<file path="config.mk">
export PLATFORM = ihp-sg13g2
export DESIGN_NAME = decode_cycle
export DESIGN_NICKNAME = d
export VERILOG_FILES = /design/src/rtl/decode_cycle.sv
export SDC_FILE = /design/constraint.sdc
export NUM_CORES = 2
export LEC_CHECK = 0
export CAP_MARGIN = 25
export CORE_MARGIN = 18
export CORE_UTILIZATION = 60
export DETAILED_ROUTE_END_ITERATION = 7
export DONT_BUFFER_PORTS = 1
export PLACE_DENSITY = 0.79
export SYNTH_ARGS = -nofsm -noshare
export SYNTH_HDL_FRONTEND = slang
export SYNTH_SLANG_ARGS = --single-unit
export TNS_END_PERCENT = 100
</file>
<file path="constraint.sdc">
create_clock -name clk -period 1.54 [get_ports clk]
set_input_delay 0.154 -clock clk [delete_from_list [all_inputs] [get_ports clk]]
set_output_delay 0.154 -clock clk [all_outputs]
set_load 0.02 [all_outputs]
</file>
<file path="src/rtl/decode_cycle.sv">
// RV32I decode stage: instruction decode, 32x32 register file, load-use detection, D->E register.
// Define REGFILE_BYPASS_EN for write-through of a same-cycle W-stage write to the read ports.
module decode_cycle #(
  parameter logic [31:0] REG_INIT = 32'h0000_0000,
  parameter logic [31:0] SP_INIT  = 32'h0000_0000
) (
  input  logic        clk,
  input  logic        rst,
  input  logic [31:0] instr_d,
  input  logic [31:0] pc_d,
  input  logic [31:0] pc_plus4_d,
  input  logic        reg_write_w,
  input  logic [4:0]  rd_w,
  input  logic [31:0] result_w,
  input  logic        flush_e,
  output logic        jal_d,
  output logic        jalr_d,
  output logic        branch_d,
  output logic        load_stall_d,
  output logic        reg_write_e,
  output logic        mem_read_e,
  output logic        mem_write_e,
  output logic        jal_e,
  output logic        jalr_e,
  output logic        branch_e,
  output logic        illegal_e,
  output logic [1:0]  result_src_e,
  output logic [1:0]  alu_src_a_e,
  output logic        alu_src_b_e,
  output logic [3:0]  alu_ctrl_e,
  output logic [2:0]  funct3_e,
  output logic [31:0] rd1_e,
  output logic [31:0] rd2_e,
  output logic [31:0] imm_e,
  output logic [31:0] pc_e,
  output logic [31:0] pc_plus4_e,
  output logic [4:0]  rs1_e,
  output logic [4:0]  rs2_e,
  output logic [4:0]  rd_e
);

  typedef enum logic [6:0] {
    OP_LUI    = 7'b0110111,
    OP_AUIPC  = 7'b0010111,
    OP_JAL    = 7'b1101111,
    OP_JALR   = 7'b1100111,
    OP_BRANCH = 7'b1100011,
    OP_LOAD   = 7'b0000011,
    OP_STORE  = 7'b0100011,
    OP_IMM    = 7'b0010011,
    OP_OP     = 7'b0110011
  } opcode_t;

  logic [6:0]  opc;
  logic [2:0]  funct3;
  logic        f7b5;
  logic [4:0]  rs1, rs2, rd;

  assign opc    = instr_d[6:0];
  assign funct3 = instr_d[14:12];
  assign f7b5   = instr_d[30];
  assign rs1    = instr_d[19:15];
  assign rs2    = instr_d[24:20];
  assign rd     = instr_d[11:7];

  logic        cRegWrite, cMemRead, cMemWrite, cJal, cJalr, cBranch, cIllegal;
  logic [1:0]  cResultSrc, cSrcA;
  logic        cSrcB;
  logic [3:0]  cAluCtrl;
  logic [31:0] imm;
  logic        usesRs1, usesRs2;

  always_comb begin
    cRegWrite  = 1'b0;
    cMemRead   = 1'b0;
    cMemWrite  = 1'b0;
    cJal       = 1'b0;
    cJalr      = 1'b0;
    cBranch    = 1'b0;
    cIllegal   = 1'b0;
    cResultSrc = 2'b00;
    cSrcA      = 2'b00;
    cSrcB      = 1'b0;
    cAluCtrl   = 4'b0000;
    imm        = '0;
    usesRs1    = 1'b1;
    usesRs2    = 1'b0;
    case (opc)
      OP_LUI: begin
        cRegWrite = 1'b1; cSrcA = 2'b10; cSrcB = 1'b1; usesRs1 = 1'b0;
        imm = {instr_d[31:12], 12'b0};
      end
      OP_AUIPC: begin
        cRegWrite = 1'b1; cSrcA = 2'b01; cSrcB = 1'b1; usesRs1 = 1'b0;
        imm = {instr_d[31:12], 12'b0};
      end
      OP_JAL: begin
        cRegWrite = 1'b1; cJal = 1'b1; cResultSrc = 2'b10; cSrcA = 2'b01; cSrcB = 1'b1;
        usesRs1 = 1'b0;
        imm = {{12{instr_d[31]}}, instr_d[19:12], instr_d[20], instr_d[30:21], 1'b0};
      end
      OP_JALR: begin
        cRegWrite = 1'b1; cJalr = 1'b1; cResultSrc = 2'b10; cSrcB = 1'b1;
        imm = {{20{instr_d[31]}}, instr_d[31:20]};
      end
      OP_BRANCH: begin
        cBranch = 1'b1; usesRs2 = 1'b1;
        imm = {{20{instr_d[31]}}, instr_d[7], instr_d[30:25], instr_d[11:8], 1'b0};
      end
      OP_LOAD: begin
        cRegWrite = 1'b1; cMemRead = 1'b1; cResultSrc = 2'b01; cSrcB = 1'b1;
        imm = {{20{instr_d[31]}}, instr_d[31:20]};
      end
      OP_STORE: begin
        cMemWrite = 1'b1; cSrcB = 1'b1; usesRs2 = 1'b1;
        imm = {{20{instr_d[31]}}, instr_d[31:25], instr_d[11:7]};
      end
      OP_IMM: begin
        cRegWrite = 1'b1; cSrcB = 1'b1;
        // Only the shift-right group uses funct7[5]; elsewhere bit 30 is immediate data
        cAluCtrl = {(funct3 == 3'b101) & f7b5, funct3};
        imm = {{20{instr_d[31]}}, instr_d[31:20]};
      end
      OP_OP: begin
        cRegWrite = 1'b1; usesRs2 = 1'b1;
        cAluCtrl = {f7b5, funct3};
      end
      default: cIllegal = (instr_d != 32'h0);
    endcase
  end

  assign jal_d    = (opc == OP_JAL);
  assign jalr_d   = (opc == OP_JALR);
  assign branch_d = (opc == OP_BRANCH);

  assign load_stall_d = mem_read_e && (rd_e != 5'd0) &&
                        ((usesRs1 && (rs1 == rd_e)) || (usesRs2 && (rs2 == rd_e)));

  logic [31:0] regs [0:31];

  always_ff @(posedge clk or negedge rst) begin
    if (!rst) begin
      for (int unsigned i = 0; i < 32; i++)
        regs[i] <= (i == 0) ? '0 : ((i == 2) ? SP_INIT : REG_INIT);
    end else if (reg_write_w && (rd_w != 5'd0)) begin
      regs[rd_w] <= result_w;
    end
  end

  logic [31:0] rd1, rd2;

  always_comb begin
    rd1 = (rs1 == 5'd0) ? '0 : regs[rs1];
    rd2 = (rs2 == 5'd0) ? '0 : regs[rs2];
`ifdef REGFILE_BYPASS_EN
    if (reg_write_w && (rd_w != 5'd0) && (rd_w == rs1)) rd1 = result_w;
    if (reg_write_w && (rd_w != 5'd0) && (rd_w == rs2)) rd2 = result_w;
`endif
  end

  logic bubble;
  assign bubble = flush_e || load_stall_d;

  always_ff @(posedge clk or negedge rst) begin
    if (!rst) begin
      reg_write_e  <= 1'b0;
      mem_read_e   <= 1'b0;
      mem_write_e  <= 1'b0;
      jal_e        <= 1'b0;
      jalr_e       <= 1'b0;
      branch_e     <= 1'b0;
      illegal_e    <= 1'b0;
      result_src_e <= '0;
      alu_src_a_e  <= '0;
      alu_src_b_e  <= 1'b0;
      alu_ctrl_e   <= '0;
      funct3_e     <= '0;
      rd1_e        <= '0;
      rd2_e        <= '0;
      imm_e        <= '0;
      pc_e         <= '0;
      pc_plus4_e   <= '0;
      rs1_e        <= '0;
      rs2_e        <= '0;
      rd_e         <= '0;
    end else begin
      // Flush and stall share one bubble path: controls cleared, data fields still captured
      reg_write_e  <= bubble ? 1'b0  : cRegWrite;
      mem_read_e   <= bubble ? 1'b0  : cMemRead;
      mem_write_e  <= bubble ? 1'b0  : cMemWrite;
      jal_e        <= bubble ? 1'b0  : cJal;
      jalr_e       <= bubble ? 1'b0  : cJalr;
      branch_e     <= bubble ? 1'b0  : cBranch;
      illegal_e    <= bubble ? 1'b0  : cIllegal;
      result_src_e <= bubble ? 2'b00 : cResultSrc;
      alu_src_a_e  <= bubble ? 2'b00 : cSrcA;
      alu_src_b_e  <= bubble ? 1'b0  : cSrcB;
      alu_ctrl_e   <= bubble ? 4'b0  : cAluCtrl;
      funct3_e     <= funct3;
      rd1_e        <= rd1;
      rd2_e        <= rd2;
      imm_e        <= imm;
      pc_e         <= pc_d;
      pc_plus4_e   <= pc_plus4_d;
      rs1_e        <= rs1;
      rs2_e        <= rs2;
      rd_e         <= rd;
    end
  end

endmodule

</file>
# After elaboration in Yosys (flattened, before gate mapping)
# Cells that the tools add are included.
[classes] add_sub_neg=0 mul=0 n_div=0 order_cmp=4 n_eq_ne=12 shift=0 n_mux=36 n_bitwise=4 reduce_logical=22
[ops] operator="bitwise mux 1024 bit" n=1
[ops] operator="binary-select mux 32 bit (select 5 bit)" n=2
[ops] operator="2-to-1 mux 32 bit" n=7
[ops] operator="demux 32 bit (select 5 bit)" n=1
[ops] operator="one-hot mux 32 bit (5 select lines)" n=1
[ops] operator="nonzero test 32 bit" n=1
[ops] operator="== test 7 x 6 -> 1 bit, second input constant" n=3
[ops] operator="== test 7 bit, second input constant" n=3
[ops] operator=">= comparator 6 bit, second input constant" n=3
[ops] operator="2-to-1 mux 1 bit" n=18
[ops] operator="inverter 5 -> 6 bit" n=3
[ops] operator="== test 7 x 5 -> 1 bit, second input constant" n=2
[ops] operator="OR reduction 7 bit" n=2
[ops] operator="== test 5 bit" n=2
[ops] operator="zero test 5 bit" n=2
[ops] operator="nonzero test 5 bit" n=2
[ops] operator="OR reduction 3 bit" n=3
[ops] operator="OR reduction 9 bit" n=1
[ops] operator="one-hot mux 2 bit (2 select lines)" n=2
[ops] operator="one-hot mux 4 bit (2 select lines)" n=1
[ops] operator="== test 7 x 2 -> 1 bit, second input constant" n=1
[ops] operator="logical AND 1 bit" n=6
[ops] operator="< comparator 6 x 1 -> 1 bit, second input constant" n=1
[ops] operator="OR reduction 2 bit" n=3
[ops] operator="5 further kinds" n=7
[word_totals] regBits=1218 latchBits=0 ramBits=0 mem_bits_ro=0 input_bits=137 memories=0

# Longest topological paths before layout
[depth] ltp_word=8 mapped_depth=11 depth_no_buf=6

# Worst setup path after synthesis
# Ideal clock, no wire load.
[synth_timing] path_kind="input-to-reg" start="input instr_d[22]" end="register rd2_e[7]" setup_time_ps=138 arrival_ps=1037 t_required_ps=1402 setup_slack_ps=365 cell_stages=7 path_cell_list="buf_4 > buf_8 > buf_4 > mux4_1 > mux2_1 > a221oi_1 > a221oi_1"
[synth_via] elab_chain_len=5
[synth_rtl] element="start, declared" line_no="9" rtl="input logic [31:0] instr_d,"
[synth_rtl] element="inverter 5 -> 6 bit (implied by the code)" line_no="154" rtl="rd2 = (rs2 == 5'd0) ? '0 : regs[rs2];"
[synth_rtl] element="binary-select mux 32 bit (select 5 bit)" line_no="154"
[synth_rtl] element="2-to-1 mux 32 bit (implied by the code) (2 in series)" line_no="154"
[synth_rtl] element="2-to-1 mux 32 bit *" line_no="154"
[synth_rtl] element="via rd2[7]" line_no="150" rtl="logic [31:0] rd1, rd2;"
[synth_rtl] element="end signal, assigned" line_no="201" rtl="rd2_e <= rd2;"
[synth_rtl] element="end, declared" line_no="33" rtl="output logic [31:0] rd2_e,"
# The timed path passes the listed nets; every way through them passes the cells marked *. The select of a mux whose other input is x is not followed.
# A chain may end at the register's enable or synchronous reset.

# Final worst setup path
[layout_timing] start="input instr_d[24]" end="register rd2_e[13]"
# Same word-level chain as after synthesis.

==> results.md <==
- Final number of setup-violating endpoints: 5
- Pin count of the biggest net entering global routing: 275
- DIE AREA: 217000 µm²
- Initial antenna violation count: 6
- Final Hold Slack: -0.0650 ns
- Fin. Hold Viols: 39
- Layout Skew: 0.0117 ns
- Post-synthesis cell area: 111000 µm²
- Terminus of the critical flop-to-flop path: alu_ctrl_e[3]
- Max FO, Critical Path: 12
- XOR/XNOR Fraction of Synth Area: 0.131%
- # IOs: 335
- Metal4 routed WL: 10600 µm
- PortBufs: 0
- Post-layout nets: 4717
- H-tree depth: 5
- Mapped Nets: 4242
- Worst Tran Pin Value: 0.684 ns
- Ys flop type: dfrbpq_1
- WL Metal2: 121000 µm
- Max stage delay on crit path: 0.47 ns
- Top Layer Used: Metal5
- Multiplexer share of the synthesized area: 33.9%
- P&R area growth vs syn: 10.8%
- Critical path data required time: 1.84 ns
- CP max stage cell: buf_1
- Remaining DRCs: 0
- Simple-Gate Fraction of Synth Area: 3.71%
- Core area: 183000 µm²
- Unrepaired setup endpoints after global routing: yes
- P_leak: 4940 nW
- HP Class: input port to async pin
- Syn. warnings: 1
- Failing checks: negative hold slack, max-fanout violations, negative setup slack
- Status: finished with violations
- CP Cell Sequence: dlygate4sd3_1, buf_1, buf_1, nor2b_1, buf_2, a22oi_1, nand3_1, buf_4
- Dominant cells by area after synthesis: dfrbpq_1 (52%), mux2_1 (19%), mux4_1 (15%)
- Max-fanout violation count: 1
- Distinct cells, synth: 38
- Synth top cells by count: dfrbpq_1 (1185), mux2_1 (1168), mux4_1 (430)
- Number of DRC markers in iteration 0: 3015
- Metal3 routed WL: 123000 µm
- Area leader, netlist: dfrbpq_1
- R2r worst-path depth: 7
- #FFs+latches synth: 1185
- Total grt overflow: 0
- Routed WL: 255000 µm
- Clock latency on the worst-skew pair: 0.42 ns
- Register area: 58100 µm²
- FF-to-FF setup slack: 0.34 ns
- Setup WS post-layout: -0.149 ns
- CTS Sinks: 1185
- Post-layout min period: 1.69 ns
- TritonRoute pass-1 iters: 5
- Relative slew margins: 72.7%
- Clock Pin Slew Worst Setup and Hold Paths: 0.02 ns
- ANT nets after route: 0
- Cells after synthesis: 4105
- Non-filler cells, final: 4592
- Clock buffer depth: 4
- CTS tree: done
- Post-synthesis sequential area ratio: 52.4%
- PwrDens: 739 nW/µm²
- Die H: 466 µm
- Most frequent CP cell: buf_1
- CP Capture Type: flop
- Main combinational cell family by area after synthesis: multiplexers
- DR WL/cell: 55.6 µm
- Setup crit start kind: input port
- CTS buffer count: 198
- Root Buffer: buf_16
- Number of global-route vias before repair: 38700
- Synthesized area per cell: 27.0 µm²
- DP Cell Count: 4045
- Tcrit/Tclk final: 110%
- Placed wire-length estimate: 150000 µm
- Die W: 466 µm
- Most common cell in the netlist: dfrbpq_1
- WP data arrival: 1.99 ns
- Vias after detailed routing: 38800
- First-pass GRT wire length: 347000 µm
- Setup Crit Path Kind: input port to flop
- Fmax: 0.592 GHz
- Max-slew violation total from the final report: 0
- Multi-input logic area: 45900 µm²
- # rows: 113
- Peak supply drop: 34.0 mV
- # fillers: 7146
- GRT Total Usage: 14.1%
- GPL Wtd Cong: 0.486
- Top-area cell type share of the netlist area: 52.4%
- Power Total: 0.0907 W
- Starting Density: 60.4%
- Tapcells: 0
- Vias per cell: 8.45
- Reg-to-reg startpoint: rd_e[3]
- Compound-Gate Fraction of Synth Area: 3.62%
- Max-cap viol count: 0
- Share of layout cells above drive strength 1: 10.4%
-- critical path: cells and delay by family --
family                 cells  cell delay, ns
AOI/OAI and AO/OA          1            0.12
and+or+nand+nor            2            0.25
buffers and inverters      5            1.45
-- per-stage QoR --
| step | hold slack (ns) | util (%) | worst slack (ns) | TNS (ns) | cell area [µm²] |
|---|---|---|---|---|---|
| after floorplan | 0.186 | - | 0.365 | 0 | 111000 |
| after global placement | 0.186 | 59.3 | -0.582 | -279.75 | 109000 |
| after detailed placement | 0.186 | 59.3 | -0.745 | -274.39 | 109000 |
| after CTS | 0.00116 | 65.9 | -0.209 | -4.31 | 121000 |
| after global routing | -0.00550 | 67.0 | -0.920 | -28.07 | 123000 |
| final | -0.0650 | 67.0 | -0.149 | -0.469 | 123000 |
-- worst max-delay path by stage --
stage | end | depth (start not counted) | start | slack (ns)
2_1_floorplan | rd2_e[7] | 7 | instr_d[22] | 0.37
5_1_grt | load_stall_d | 4 | instr_d[20] | -0.92
3_5_place_dp | rd1_e[20] | 6 | instr_d[15] | -0.75
3_3_place_gp | imm_e[6] | 7 | rst | -0.58
6_report | rd2_e[13] | 8 | instr_d[24] | -0.15
4_1_cts | rd1_e[16] | 7 | instr_d[15] | -0.21
-- kinds of logic (layout without fill, tap and decap cells) --
logic type | Yosys count | after routing
AO/OA/AOI/OAI | 332 | 332
XOR/XNOR | 10 | 10
buffers and inverters | 523 | 1009
flip-flops | 1185 | 1185
multiplexers | 1598 | 1598
other | 0 | 1
AND/OR/NAND/NOR | 457 | 457
-- area by class of cell --
type	count	area share, %
inverters	16	0.0724
diodes	1	0.00443
repair buffers	782	7.43
flip-flops and latches	1185	47.3
clock buffers	210	7.76
multi-input cells	2397	37.4
clock inverters	1	0.00443
-- per-layer routing --
| metal | up-vias | GRT usage, % |
|---|---|---|
| Metal4 | 52 | 0.359 |
| Metal1 | 17800 | - |
| Metal3 | 1391 | 24.4 |
| Metal5 | - | 0.0203 |
| Metal2 | 19500 | 32.4 |
-- registers in the layout, summed over array words and instances (netlist names) --
name,count
rs2_e,5
alu_src_a_e,2
illegal_e,1
jal_e,1
branch_e,1
imm_e,32
jalr_e,1
pc_plus4_e,32
mem_write_e,1
rs1_e,5
result_src_e,2
rd2_e,32
reg_write_e,1
alu_ctrl_e,4
pc_e,32
funct3_e,3
rd_e,5
rd1_e,32
alu_src_b_e,1
regs,992
-- power breakdown --
part           switching [W]  internal (W)
clock                0.00973        0.0198
sequential           0.00307        0.0486
combinational        0.00306       0.00640
-- cells in the final DEF (no fill, tap or decap), types with 15 or more instances in the layout --
cell type / count
nand2_1: 26
buf_1: 408
and2_1: 15
buf_4: 53
dfrbpq_1: 1180
inv_1: 16
nor2b_1: 38
a21oi_1: 20
mux4_1: 430
nor4_1: 17
mux2_1: 1167
buf_8: 64
buf_16: 223
nand3_1: 27
o21ai_1: 96
buf_2: 95
a21o_1: 20
dlygate4sd3_1: 149
nor2_1: 126
nand2b_1: 145
a221oi_1: 157
a22oi_1: 36
-- timing repair --
item	in CTS	in global routing
setup buffers	2	20
hold endpoints to repair	1157	5
pin swaps	6	134
endpoints found under the setup margin	140	628
gates resized for setup	19	54
gates cloned	0	0
hold buffers	143	8
Note: power is estimated with default switching activity, not from simulation.
